File: src/rtl/dmem_bus_ctrl_if.sv
// Memory-side bus between dmem_bus_ctrl and a 32-bit req/ack memory.
// The controller is the master; the memory model is the slave.
interface dmem_bus_ctrl_if #(
  parameter int AW = 32
);
  logic          mem_req;
  logic          mem_we;
  logic [AW-1:0] mem_addr;
  logic [3:0]    mem_be;
  logic [31:0]   mem_wdata;
  logic [31:0]   mem_rdata;
  logic          mem_ack;

  modport master (
    output mem_req, mem_we, mem_addr, mem_be, mem_wdata,
    input  mem_rdata, mem_ack
  );

  modport slave (
    input  mem_req, mem_we, mem_addr, mem_be, mem_wdata,
    output mem_rdata, mem_ack
  );
endinterface

File: src/rtl/dmem_bus_ctrl.sv
// Splits one 64-bit core data access into one or two 32-bit req/ack bus beats,
// stalling the core via dataabort until the access is complete.
module dmem_bus_ctrl #(
  parameter int N       = 64,
  parameter int AW      = 32,
  parameter int TIMEOUT = 255
) (
  input  logic          clk,
  input  logic          reset,
  input  logic          datareq,
  input  logic [N-1:0]  dataadr,
  input  logic [N-1:0]  writedata,
  input  logic [1:0]    memwriteM,
  output logic [N-1:0]  readdata,
  output logic          dataabort,
  output logic          bus_err,
  output logic          align_err,
  dmem_bus_ctrl_if.master bus
);

  localparam int CW = $clog2(TIMEOUT + 1);

  typedef enum logic [1:0] {IDLE, BEAT0, BEAT1, DONE} state_t;

  state_t         state, state_next;
  logic [AW-1:0]  adr_q;
  logic [N-1:0]   wdata_q;
  logic [1:0]     type_q;
  logic [CW-1:0]  wait_cnt;
  logic           in_beat;
  logic           two_beat;
  logic           timed_out;
  logic           misaligned;
  logic           unused_adr;

  assign unused_adr = ^dataadr[N-1:AW];

  assign in_beat    = (state == BEAT0) || (state == BEAT1);
  assign two_beat   = (type_q == 2'b00) || (type_q == 2'b11);
  assign timed_out  = (wait_cnt == CW'(TIMEOUT - 1));
  // Reads are force-aligned, so only word and doubleword stores can be misaligned.
  assign misaligned = ((memwriteM == 2'b11) && (dataadr[2:0] != 3'b000)) ||
                      ((memwriteM == 2'b01) && (dataadr[1:0] != 2'b00));

  always_ff @(posedge clk or negedge reset) begin
    if (!reset) state <= IDLE;
    else        state <= state_next;
  end

  always_comb begin
    state_next = state;
    case (state)
      IDLE:  if (datareq) state_next = misaligned ? DONE : BEAT0;
      BEAT0: begin
        if (bus.mem_ack)    state_next = two_beat ? BEAT1 : DONE;
        else if (timed_out) state_next = DONE;
      end
      BEAT1: if (bus.mem_ack || timed_out) state_next = DONE;
      DONE:  state_next = IDLE;
      default: state_next = IDLE;
    endcase
  end

  // Bus signals are decoded from the latched access, so they stay stable through waits.
  always_comb begin
    bus.mem_req   = 1'b0;
    bus.mem_we    = 1'b0;
    bus.mem_addr  = '0;
    bus.mem_be    = 4'h0;
    bus.mem_wdata = 32'h0;
    dataabort     = reset && ((datareq && (state == IDLE)) || in_beat);
    if (in_beat) begin
      bus.mem_req = 1'b1;
      bus.mem_we  = (type_q != 2'b00);
      case (type_q)
        2'b01: begin
          bus.mem_addr  = {adr_q[AW-1:2], 2'b00};
          bus.mem_be    = 4'hF;
          bus.mem_wdata = wdata_q[31:0];
        end
        2'b10: begin
          bus.mem_addr  = {adr_q[AW-1:2], 2'b00};
          bus.mem_be    = 4'b0001 << adr_q[1:0];
          bus.mem_wdata = {4{wdata_q[7:0]}};
        end
        default: begin
          bus.mem_addr = {adr_q[AW-1:3], (state == BEAT1), 2'b00};
          bus.mem_be   = 4'hF;
          if (type_q == 2'b11)
            bus.mem_wdata = (state == BEAT1) ? wdata_q[63:32] : wdata_q[31:0];
        end
      endcase
    end
  end

  // readdata is cleared at acceptance so aborted or skipped lanes read back as zero.
  always_ff @(posedge clk or negedge reset) begin
    if (!reset) begin
      adr_q     <= '0;
      wdata_q   <= '0;
      type_q    <= 2'b00;
      wait_cnt  <= '0;
      readdata  <= '0;
      bus_err   <= 1'b0;
      align_err <= 1'b0;
    end else begin
      case (state)
        IDLE: begin
          if (datareq) begin
            adr_q    <= dataadr[AW-1:0];
            wdata_q  <= writedata;
            type_q   <= memwriteM;
            wait_cnt <= '0;
            readdata <= '0;
            if (misaligned) align_err <= 1'b1;
          end
        end
        BEAT0, BEAT1: begin
          if (bus.mem_ack) begin
            wait_cnt <= '0;
            if (type_q == 2'b00) begin
              if (state == BEAT0) readdata[31:0]  <= bus.mem_rdata;
              else                readdata[63:32] <= bus.mem_rdata;
            end
          end else if (timed_out) begin
            wait_cnt <= '0;
            bus_err  <= 1'b1;
          end else begin
            wait_cnt <= wait_cnt + 1'b1;
          end
        end
        default: wait_cnt <= '0;
      endcase
    end
  end

endmodule
File: src/flat_wrapper.sv
// flat-port wrapper written by rule: the top's interface ports become plain ports
module dmem_bus_ctrl_flat 
#(
  parameter int N       = 64,
  parameter int AW      = 32,
  parameter int TIMEOUT = 255
)
  (clk, reset, datareq, dataadr, writedata, memwriteM, readdata, dataabort, bus_err, align_err, bus_mem_req, bus_mem_we, bus_mem_addr, bus_mem_be, bus_mem_wdata, bus_mem_rdata, bus_mem_ack);
  dmem_bus_ctrl_if #(.AW(AW)) bus_i ();
  input  logic clk;
  input  logic reset;
  input  logic datareq;
  input  logic [N-1:0] dataadr;
  input  logic [N-1:0] writedata;
  input  logic [1:0] memwriteM;
  output logic [N-1:0] readdata;
  output logic dataabort;
  output logic bus_err;
  output logic align_err;
  output wire logic [$bits(bus_i.mem_req)-1:0] bus_mem_req;
  output wire logic [$bits(bus_i.mem_we)-1:0] bus_mem_we;
  output wire logic [$bits(bus_i.mem_addr)-1:0] bus_mem_addr;
  output wire logic [$bits(bus_i.mem_be)-1:0] bus_mem_be;
  output wire logic [$bits(bus_i.mem_wdata)-1:0] bus_mem_wdata;
  input wire logic [$bits(bus_i.mem_rdata)-1:0] bus_mem_rdata;
  input wire logic [$bits(bus_i.mem_ack)-1:0] bus_mem_ack;
  assign bus_mem_req = bus_i.mem_req;
  assign bus_mem_we = bus_i.mem_we;
  assign bus_mem_addr = bus_i.mem_addr;
  assign bus_mem_be = bus_i.mem_be;
  assign bus_mem_wdata = bus_i.mem_wdata;
  assign bus_i.mem_rdata = bus_mem_rdata;
  assign bus_i.mem_ack = bus_mem_ack;
  dmem_bus_ctrl #(.N(N), .AW(AW), .TIMEOUT(TIMEOUT)) u_core (.clk(clk), .reset(reset), .datareq(datareq), .dataadr(dataadr), .writedata(writedata), .memwriteM(memwriteM), .readdata(readdata), .dataabort(dataabort), .bus_err(bus_err), .align_err(align_err), .bus(bus_i));
endmodule
File: config.mk
export PLATFORM = ihp-sg13g2
export DESIGN_NAME = dmem_bus_ctrl_flat
export DESIGN_NICKNAME = d
export VERILOG_FILES = /design/src/rtl/dmem_bus_ctrl_if.sv /design/src/rtl/dmem_bus_ctrl.sv /design/src/flat_wrapper.sv
export SDC_FILE = /design/constraint.sdc
export NUM_CORES = 1
export LEC_CHECK = 0
export BUFFER_PORTS_ARGS = -buffer_cell sg13g2_buf_2
export CORE_AREA = 18 18 196 199
export CTS_BUF_LIST = sg13g2_buf_4 sg13g2_buf_8
export DETAILED_ROUTE_END_ITERATION = 8
export DIE_AREA = 0 0 214 217
export HOLD_SLACK_MARGIN = 0.08
export PLACE_DENSITY = 0.73
export SETUP_SLACK_MARGIN = 0.15
export SLEW_MARGIN = 25
export SYNTH_ARGS = -nofsm -noshare
export SYNTH_HDL_FRONTEND = slang
export SYNTH_SLANG_ARGS = --single-unit
export TNS_END_PERCENT = 30
File: constraint.sdc
create_clock -name clk -period 1.65 [get_ports clk]
set_clock_uncertainty 0.2 [all_clocks]
set_input_delay 0.33 -clock clk [delete_from_list [all_inputs] [get_ports clk]]
set_output_delay 0.33 -clock clk [all_outputs]
set_load 0.01 [all_outputs]
# ---- After elaboration in Yosys (flattened, before gate mapping)
# Cells that the tools add are included.
dict set report word_totals {
  rom_bits 0
  register_bits 174
  mem_bits_rw 0
  latchBits 0
  word_cells 78
  mem_count 0
  out_inout_bits 137
}
dict set report op_classes {
  div 0
  bitwise_logic 1
  shifts 1
  n_eq_ne 16
  reduce_logical 23
  mux 27
  n_mul 0
  n_addsub 1
  n_lt_le_gt_ge 0
}
# op n
set op_table {}
lappend op_table {{two-way mux 32 bit} 6}
lappend op_table {{two-way mux 64 bit} 3}
lappend op_table {{case mux 64 bit (2 select lines)} 1}
lappend op_table {{case mux 32 bit (2 select lines)} 1}
lappend op_table {{two-way mux 8 bit} 3}
lappend op_table {{case mux 8 bit (2 select lines)} 1}
lappend op_table {{equality test 2 bit (second input constant)} 5}
lappend op_table {{two-way mux 2 bit} 5}
lappend op_table {{AND reduction 5 bit} 2}
lappend op_table {{AND reduction 3 bit} 3}
lappend op_table {{adder 8 x 1 -> 8 bit (second input constant)} 1}
lappend op_table {{equality test 8 bit (second input constant)} 1}
lappend op_table {{two-way mux 4 bit} 2}
lappend op_table {{inequality test 2 bit (second input constant)} 4}
lappend op_table {{case mux 2 bit (4 select lines)} 1}
lappend op_table {{equality test 2 x 1 -> 1 bit (second input constant)} 3}
lappend op_table {{nonzero test 2 bit} 3}
lappend op_table {{logical OR 1 bit} 5}
lappend op_table {{logical AND 1 bit} 4}
lappend op_table {{logical NOT 2 bit} 2}
lappend op_table {{inequality test 2 x 1 -> 1 bit (second input constant)} 2}
lappend op_table {{OR reduction 2 bit} 2}
lappend op_table {{<< shifter 1 x 2 -> 4 bit (first input constant)} 1}
lappend op_table {{two-way mux 1 bit} 3}
lappend op_table {{5 further kinds} 5}

# ---- Logic depth before layout (Yosys ltp)
# Gate-level depths: netlist (run 1).
dict set report logic_depth {
  depth_word 6
  depth_mapped 7
  mapped_depth_nobuf 4
}

# ---- Least setup slack after synthesis (run 1)
# Ideal clock, no wire load.
dict set report synth_timing {
  path_kind {register to output}
  start {register u_core.state[1]}
  end {output port bus_mem_wdata[29]}
  arrival_time_ps 861
  required_time_ps 1120
  path_slack_ps 259
  stages_incl_launch_ff 7
  n_path_buf 2
  cell_sequence {dfrbpq_1 -> nor2b_2 -> and3_1 -> buf_2 -> buf_4 -> a221oi_1 -> nor2_1}
}
dict set report synth_between {
  elab_chain_len 5
  elab_cells_between_ends 7
  cone_classes {eq/ne (2); mux (4); reduce/logical (1)}
}
# element line
set synth_lines {}
lappend synth_lines {{start, declared} dmem_bus_ctrl.sv:25} ;# state_t state, state_next;
lappend synth_lines {{start signal, assigned} dmem_bus_ctrl.sv:47} ;# else state <= state_next;
lappend synth_lines {{equality test 2 bit} {dmem_bus_ctrl.sv:38, dmem_bus_ctrl.sv:90}}
lappend synth_lines {{two-way mux 32 bit} dmem_bus_ctrl.sv:90} ;# bus.mem_wdata = (state == BEAT1) ? wdata_q[63:32] : wdata_q[31:0];
lappend synth_lines {{two-way mux 32 bit} dmem_bus_ctrl.sv:89} ;# if (type_q == 2'b11)
lappend synth_lines {{case mux 32 bit (2 select lines)} dmem_bus_ctrl.sv:75} ;# case (type_q)
lappend synth_lines {{two-way mux 32 bit (*)} dmem_bus_ctrl.sv:72} ;# if (in_beat) begin
lappend synth_lines {{end, declared} flat_wrapper.sv:24} ;# output wire logic [$bits(bus_i.mem_wdata)-1:0] bus_mem_wdata;
# Mark *: on every way between the ends. The rest lies on a longest branch, timed or not.

# ---- Worst setup path after layout (run 1)
dict set report layout_timing {
  start {register u_core.state[1]}
  end {output port bus_mem_wdata[12]}
}
# Same word-level chain as after synthesis.

==> results of run 1 <==
[final cells by class]
class / instances / area, sq um
Multi-Input combinational cell: 370 / 5080
Fill cell: 1373 / 10900
Timing Repair Buffer: 491 / 5740
Clock inverter: 14 / 76.2
Tie cell: 2 / 14.5
Inverter: 14 / 88.9
Sequential cell: 174 / 8530
Clock buffer: 49 / 1160
[registers in the layout, indices dropped and copies added (netlist names)]
| name | count |
|---|---|
| u_core.adr_q | 32 |
| u_core.wait_cnt | 8 |
| u_core.bus_err | 1 |
| u_core.wdata_q | 64 |
| u_core.state | 2 |
| u_core.type_q | 2 |
| u_core.align_err | 1 |
| u_core.readdata | 64 |
[cell usage after synthesis, types with 3 or more instances]
library cell,number,area share [%]
buf_1,7,0.36
dfrbpq_1,174,60
nand4_1,3,0.23
a22oi_1,8,0.61
mux2_1,162,21
nand2_1,10,0.51
nor3_1,3,0.19
a21oi_2,4,0.41
a21o_1,4,0.36
buf_8,8,1.3
buf_4,18,1.8
nand3_1,5,0.32
nand2b_1,9,0.57
nor2_1,37,1.9
and2_1,69,4.4
a221oi_1,25,2.5
buf_2,8,0.51
a21oi_1,8,0.51
inv_1,13,0.50
o21ai_1,4,0.25
xnor2_1,7,0.71
[metrics by stage]
stage | util [%] | area [sq um]
finish | 65.6 | 20700
CTS | 63.9 | 20200
floorplan | - | 14300
detailed placement | 54.1 | 17100
global route | 65.6 | 20700
global placement | 54.1 | 17100
[report_power, final]
part           total (mW)  internal (mW)  switching (mW)
Sequential           8.99           8.30           0.698
Combinational        7.59           4.33            3.26
Clock                3.41           2.20            1.21
Total                20.0           14.8            5.17
[path summary, 6_finish.rpt]
check / slack, ns / end / startpoint
worst max-delay path: -0.23 / bus_mem_wdata[12] / u_core.state[1]$_DFFE_PN0P_
worst min-delay path: 0.08 / u_core.bus_err$_DFFE_PN0P_ / u_core.bus_err$_DFFE_PN0P_
worst max register to register: 0.13 / u_core.readdata[9]$_DFFE_PN0P_ / u_core.type_q[1]$_DFFE_PN0P_
worst min register to register: 0.08 / u_core.bus_err$_DFFE_PN0P_ / u_core.bus_err$_DFFE_PN0P_
max in group asynchronous: 0.73 / u_core.wdata_q[31]$_DFFE_PN0P_ / reset
min in group asynchronous: 0.15 / u_core.bus_err$_DFFE_PN0P_ / reset
[routing by layer]
layer	part of all wire (%)	wire (um)
Metal5	0	0
Metal4	3.8	1330
Metal3	47	16600
Metal2	49	17300
[timing repair]
item | CTS | global route
hold buffers | 99 | 3
gates resized for setup | 43 | 58
setup endpoints to repair | 102 | 198
endpoints found under the hold margin | 99 | 5
pin swaps | 26 | 28
setup buffers | 5 | 10
[cell families after synthesis]
| kind of cell | Yosys count |
|---|---|
| buffers and inverters | 57 |
| flip-flops | 174 |
| AND/OR/NAND/NOR | 147 |
| other | 1 |
| AO/OA/AOI/OAI | 53 |
| multiplexers | 162 |
| XOR/XNOR | 8 |
==> summary.txt, run 1 <==
status - finished, violations left
failing checks - fanout limit, setup timing
Syn Inst Count - 602
slowest stage delay, CP - 0.27 ns
CP max FO - 7
Syn Area/Cell - 23.7 sq um
final worst slack - -0.234 ns
CTS Sinks - 174
CP top delay family - compound AO/OA/AOI/OAI gates
Worst Path Required - 1.12 ns
CP startpoint kind - register
Main synth FF type - dfrbpq_1
RSZ-0062 raised after global routing - true
setup violators final - 67
first-pass GRT wire length - 51100 um
Least-Margin Pin Slew - 0.361 ns
DR pass1 iterations - 4
clock buffer depth - 3
synthesized flop and latch total - 174
Pwr Density - 967 nW/um^2
setup TNS - -7.34 ns
Crit path depth - 7
grt Metal3 use - 16.2%
Inst Count DP - 934
period utilisation layout - 114%
Synth cell types - 33
worst hold stages - 1
GP Congestion - 0.577
largest net degree at the start of global routing - 17
Well Taps - 0
Critical Path End Type - output port
Post-DP HPWL - 25300 um
kind of critical path - reg2out
total chip power - 20.0 mW
Die H - 217 um
GRT Total Usage - 9.69%
drt via density - 5.73
Max H-tree Level - 5
WHS - 0.0811 ns
vias in the first global route - 6782
P&R area growth vs syn - 44.9%
slowest stage cell, crit path - a221oi_1
initial antenna violation count - 0
average wire per standard cell - 31.6 um
Cell Chain, Critical Path - nor2b_2 > a21oi_2 > buf_8 > buf_8 > a221oi_1 > nor2_2 > buf_2
most frequent cells in the layout - buf_2, dfrbpq_1, mux2_1, dlygate4sd3_1, buf_8
total number of yosys warnings - 1
grt peak-use layer - Metal2
Die W - 214 um
Via Count - 6381
commonest non-fill, non-tap cell in the layout - buf_2
netlist area before placement - 14300 sq um
ratio of cells with drive above 1 in the final layout - 38.6%
Die Area - 46400 sq um
post-synthesis compound-gate area fraction - 4.68%
worst hold path class - reg2reg
Clock Latency Late Sink - 0.30 ns
crit path DAT - 1.35 ns
fmax - 531 MHz
worst vdd ir - 11.9 mV
largest family of logic cells by synthesized area - multiplexers
crit path time final - 1.88 ns
final net count - 1268
Ports - 303
port bufs - 268
max_slew headroom - 85.6%
sequential area share after synthesis - 59.7%
XOR/XNOR Fraction of Synth Area - 0.814%
final WL - 35200 um
clock slew seen by the registers of the worst setup and hold paths - 0.03 ns
Core Area - 31600 sq um
WP buf/inv - 3
max-fanout violation count - 1
Metal4 Use GR - 0.261%
ANT nets after route - 0
post-synthesis mux area share - 20.6%
CTS root buf - buf_8
CTS tree - built
worst slack, placed - 0.0436 ns
Final Hold Violating Endpoints - 0
Simple-Gate Fraction of Synth Area - 8.95%
drt drc - 0
Inserted Clock Buffers - 49
R2R depth - 6
Max Cap Viol - 0
Site Rows - 47
Initial Util - 45.2%
initial drt markers - 329
CP most frequent cell - buf_8
fin cells - 1114
Max Slew Vio Count - 0
Metal2 GRT Util - 22.9%
LEAKAGE - 897 nW
GR Overflow Total - 0
antenna cells - 0
No activity file was read; power rests on OpenSTA's default activity.
==> run 2, diff against run 1 <==
Settings changed: CELL_PAD_IN_SITES_DETAIL_PLACEMENT from default to 1, CELL_PAD_IN_SITES_GLOBAL_PLACEMENT from default to 2, CORE_AREA 18 18 196 199 to 18 18 221 224, DIE_AREA 0 0 214 217 to 0 0 239 242, PLACE_DENSITY 0.73 to 0.81.
==> summary.txt, run 2 (synthesized netlist as in run 1, its figures left out) <==
clock share of power - 16.7%
setup violators final - 69
LEAKAGE - 1380 nW
GR Overflow Total - 0
antenna cells - 0
Worst Path Required - 1.12 ns
Critical Path End Type - output port
top sig layer - Metal5
GRT Total Usage - 8.57%
Site Rows - 54
Metal4 wire length - 510 um
initial drt markers - 292
port bufs - 268
Sw Share - 26.2%
clock buffer depth - 3
CTS Sinks - 174
Clock Latency Late Sink - 0.30 ns
Int Power - 15.2 mW
max_slew headroom - 87.3%
worst vdd ir - 19.6 mV
total chip power - 20.6 mW
Well Taps - 0
fill cell count - 2541
Final Hold Violating Endpoints - 0
vias in the first global route - 7023
GP Congestion - 0.586
Comb pwr share - 39.6%
first-pass GRT wire length - 55700 um
drt via density - 5.69
ANT nets after route - 0
average wire per standard cell - 34.6 um
ratio of cells with drive above 1 in the final layout - 37.9%
Pwr Density - 984 nW/um^2
drt drc - 0
Initial Util - 34.5%
largest net degree at the start of global routing - 17
Sw Pwr - 5.40 mW
period utilisation layout - 112%
max-fanout violation count - 1
Die Area - 57800 sq um
most frequent cells in the layout - buf_2, dfrbpq_1, mux2_1, dlygate4sd3_1, buf_8
commonest non-fill, non-tap cell in the layout - buf_2
Die W - 239 um
fmax - 541 MHz
failing checks - fanout limit, setup timing
Max Slew Vio Count - 0
Via Count - 6393
DR pass1 iterations - 4
Reg power frac - 43.7%
Metal2 WL - 20300 um
worst slack, placed - 0.0451 ns
status - finished, violations left
Post-DP HPWL - 28000 um
final net count - 1277
CP max FO - 3
RSZ-0062 raised after global routing - true
Metal3 routed WL - 18000 um
CTS root buf - buf_8
CTS tree - built
initial antenna violation count - 0
final worst slack - -0.199 ns
Inserted Clock Buffers - 49
Die H - 242 um
crit path DAT - 1.32 ns
final WL - 38800 um
largest registers - u_core.readdata: 64 flops, u_core.wdata_q: 64 flops, u_core.adr_q: 32 flops
kind of critical path - reg2out
Ports - 303
Least-Margin Pin Slew - 0.319 ns
P&R area growth vs syn - 46.7%
Max H-tree Level - 5
worst hold path class - reg2reg
crit path time final - 1.85 ns
Core Area - 41300 sq um
CP startpoint kind - register
clock slew seen by the registers of the worst setup and hold paths - 0.03 ns
Max Cap Viol - 0
## run 2: per-layer routing
layer | track usage [%] | vias up
Metal5 | 0 | -
Metal4 | 0.220 | 2
Metal2 | 20.3 | 3056
Metal3 | 14.4 | 59
Metal1 | - | 3276
## run 2: final cells by class
type	count	area [sq um]	share of cell area, %
Tie cell	2	14.5	0.0693
Sequential cell	174	8530	40.7
Inverter	14	90.7	0.433
Clock buffer	49	1160	5.52
Multi-Input combinational cell	370	5100	24.4
Clock inverter	14	76.2	0.364
Timing Repair Buffer	500	5970	28.5
## run 2: final timing paths
kind / cells past startpoint / to / from / slack (ns)
min reg2reg: 1 / u_core.bus_err$_DFFE_PN0P_ / u_core.bus_err$_DFFE_PN0P_ / 0.08
max: 10 / bus_mem_addr[2] / u_core.state[1]$_DFFE_PN0P_ / -0.20
max in group asynchronous: 4 / u_core.adr_q[26]$_DFFE_PN0P_ / reset / 0.53
max reg2reg: 12 / u_core.readdata[12]$_DFFE_PN0P_ / u_core.state[1]$_DFFE_PN0P_ / 0.08
min in group asynchronous: 2 / u_core.readdata[39]$_DFFE_PN0P_ / reset / 0.20
min: 1 / u_core.bus_err$_DFFE_PN0P_ / u_core.bus_err$_DFFE_PN0P_ / 0.08
## run 2: worst max-delay path: stages (launching register included)
cell      delay (ns)
dfrbpq_2        0.18
nor2b_2         0.13
buf_1           0.09
buf_1           0.07
buf_1           0.06
buf_1           0.06
buf_1           0.06
buf_2           0.07
o21ai_1         0.06
o21ai_1         0.08
buf_2           0.14
## run 2: timing repair
item                       in CTS  in global routing
hold buffers                  102                  6
setup endpoints to repair     131                162
setup buffers                  20                  5
hold endpoints to repair      103                  7
gates resized for setup        68                 40
pin swaps                      32                 20
## run 2: stage by stage
stage	cell area (sq um)	setup TNS (ns)	instances	util [%]	hold slack, ns
floorplan	14300	0	603	-	0.0889
global placement	17000	0	927	41.2	0.0758
finish	20900	-9.53	1123	50.6	0.0824
global route	20900	-16.49	1123	50.6	0.0835
CTS	20500	-6.70	1112	49.6	0.0819
detailed placement	17000	0	927	41.2	0.0820
## run 2: power groups by stage
stage	clock, mW	sequential [mW]	combinational, mW
2_1_floorplan	0	8.91	3.96
3_3_place_gp	0	8.96	6.45
3_5_place_dp	0	9.00	6.55
4_1_cts	3.49	8.98	7.57
5_1_grt	3.67	9.16	8.76
6_report	3.44	9.00	8.17
==> run 3, diff against run 2 <==
--- a/config.mk
+++ b/config.mk
@@ -13,4 +13,5 @@
 export DETAILED_ROUTE_END_ITERATION = 8
 export DIE_AREA = 0 0 239 242
+export GPL_TIMING_DRIVEN = 0
 export HOLD_SLACK_MARGIN = 0.08
 export PLACE_DENSITY = 0.81
@@ -20,3 +21,3 @@
 export SYNTH_HDL_FRONTEND = slang
 export SYNTH_SLANG_ARGS = --single-unit
-export TNS_END_PERCENT = 30
+export TNS_END_PERCENT = 50
==> constraint.sdc (replaced) <==
create_clock -name clk -period 1.65 [get_ports clk]
set_clock_uncertainty 0.2 [all_clocks]
set_input_delay 0.0825 -clock clk [delete_from_list [all_inputs] [get_ports clk]]
set_output_delay 0.0825 -clock clk [all_outputs]
set_load 0.01 [all_outputs]
==> summary.txt, run 3 (synthesized netlist as in run 1, its figures left out) <==
crit path to - u_core.state[1]$_DFFE_PN0P_
Comb pwr share - 41.5%
Cell Chain, Critical Path - xnor2_1 > buf_1 > buf_1 > buf_1 > buf_1 > buf_1 > buf_1 > buf_1 > buf_1 > buf_1 > buf_1 > buf_1 > buf_2 > nor2_2 > buf_1 > a21oi_1 > a21o_1
Site Rows - 54
max_slew headroom - 89.7%
CP top delay family - buffers and inverters
GP Congestion - 0.585
Crit path depth - 17
vias in the first global route - 7507
Least-Margin Pin Slew - 0.258 ns
drt drc - 0
RR Startpoint - u_core.state[0]$_DFFE_PN0P_
R2R setup slack - -0.17 ns
clock buffer depth - 3
Final Hold Violating Endpoints - 0
Int Power - 15.7 mW
Max H-tree Level - 5
slowest stage delay, CP - 0.20 ns
most frequent cells in the layout - buf_2, dfrbpq_1, mux2_1, dlygate4sd3_1, buf_8
average wire per standard cell - 36.3 um
Inserted Clock Buffers - 49
kind of critical path - reg2reg
final net count - 1331
critical path launch point - u_core.state[0]$_DFFE_PN0P_
final worst slack - -0.171 ns
slowest stage cell, crit path - dfrbpq_2
Die Area - 57800 sq um
period utilisation layout - 110%
worst slack, placed - -0.334 ns
Ports - 303
Initial Util - 34.5%
antenna cells - 0
Pwr Density - 975 nW/um^2
failing checks - fanout limit, setup timing
Max Cap Viol - 0
setup violators final - 24
worst hold path class - reg2reg
GR Overflow Total - 0
Die H - 242 um
clock slew seen by the registers of the worst setup and hold paths - 0.03 ns
total chip power - 21.4 mW
ANT nets after route - 0
CP startpoint kind - register
CTS root buf - buf_8
clock share of power - 16.4%
crit path time final - 1.82 ns
Final Util - 53.0%
ratio of cells with drive above 1 in the final layout - 36.4%
critical register-to-register path endpoint - u_core.state[1]$_DFFE_PN0P_
initial antenna violation count - 0
Max Slew Vio Count - 0
largest registers - u_core.readdata: 64 flops, u_core.wdata_q: 64 flops, u_core.adr_q: 32 flops
R2R depth - 17
Critical Path End Type - register
first-pass GRT wire length - 62800 um
Post-DP HPWL - 30100 um
Core Area - 41300 sq um
Inst Count DP - 937
crit path DAT - 1.81 ns
Sw Pwr - 5.68 mW
CTS tree - built
initial drt markers - 239
fin cells - 1177
CP max FO - 6
Post-DP Area - 17200 sq um
Via Count - 6671
final WL - 42800 um
LEAKAGE - 1330 nW
final instance area - 21900 sq um
Well Taps - 0
GRT Total Usage - 9.70%
RSZ-0062 raised after global routing - true
status - finished, violations left
DR pass1 iterations - 6
P&R area growth vs syn - 53.4%
Sw Share - 26.6%
drt via density - 5.67
largest net degree at the start of global routing - 17
setup TNS - -1.87 ns
Worst Path Required - 1.64 ns
CTS Sinks - 174
fmax - 549 MHz
Reg power frac - 42.1%
WHS - 0.0862 ns
max-fanout violation count - 1
Die W - 239 um
Clock Latency Late Sink - 0.31 ns
port bufs - 268
commonest non-fill, non-tap cell in the layout - buf_2
CP most frequent cell - buf_1
worst vdd ir - 15.4 mV
WP buf/inv - 13
==> run 3: cell types whose count changed in the layout (fill, tap and decap cells not counted), sizes merged <==
cell / change
dlygate4sd3: +26
buf: +28
==> run 3: worst min-delay path by stage <==
| stage | from | endpoint | slack, ns | depth (start not counted) |
|---|---|---|---|---|
| after floorplan | reset | u_core.adr_q[0]$_DFFE_PN0P_ | -0.02 | 0 |
| after global placement | dataadr[14] | u_core.adr_q[14]$_DFFE_PN0P_ | 0.07 | 2 |
| after detailed placement | writedata[21] | u_core.wdata_q[21]$_DFFE_PN0P_ | 0.08 | 2 |
| after CTS | bus_mem_ack | u_core.wait_cnt[0]$_DFFE_PN0P_ | -0.09 | 5 |
| after global routing | dataadr[13] | u_core.adr_q[13]$_DFFE_PN0P_ | 0.1 | 3 |
| final | u_core.align_err$_DFFE_PN0P_ | u_core.align_err$_DFFE_PN0P_ | 0.09 | 1 |
==> run 3: routing by layer <==
metal / vias up / routed length (um) / part of all wire (%) / track usage [%]
Metal2: 3227 / 22200 / 52 / 23.3
Metal5: - / 6 / 0.014 / 0
Metal3: 49 / 20200 / 47 / 16.2
Metal1: 3393 / - / - / -
Metal4: 2 / 462 / 1.1 / 0.106
==> run 3: power by group through the flow <==
stage / Combinational (mW) / Sequential [mW] / Clock, mW
finish: 8.86 / 8.98 / 3.51
global route: 9.51 / 9.13 / 3.75
CTS: 8.51 / 8.96 / 3.55
detailed placement: 6.84 / 8.98 / 0
global placement: 6.50 / 8.99 / 0
floorplan: 3.96 / 8.91 / 0
==> run 3: timing repair <==
action	4_1_cts	5_1_grt
pin swaps	50	25
hold buffers	133	1
endpoints found under the setup margin	219	138
setup buffers	35	8
hold endpoints to repair	176	15
resized for setup	123	27
==> run 3: cell type report <==
| type | count | area, sq um |
|---|---|---|
| flip-flops and latches | 174 | 8530 |
| clock inverters | 14 | 76.2 |
| clock buffers | 49 | 1160 |
| inverters | 14 | 81.6 |
| tie cells | 2 | 14.5 |
| plain buffers | 43 | 880 |
| repair buffers | 511 | 6110 |
| multi-input cells | 370 | 5050 |
| fillers | 2536 | 19400 |
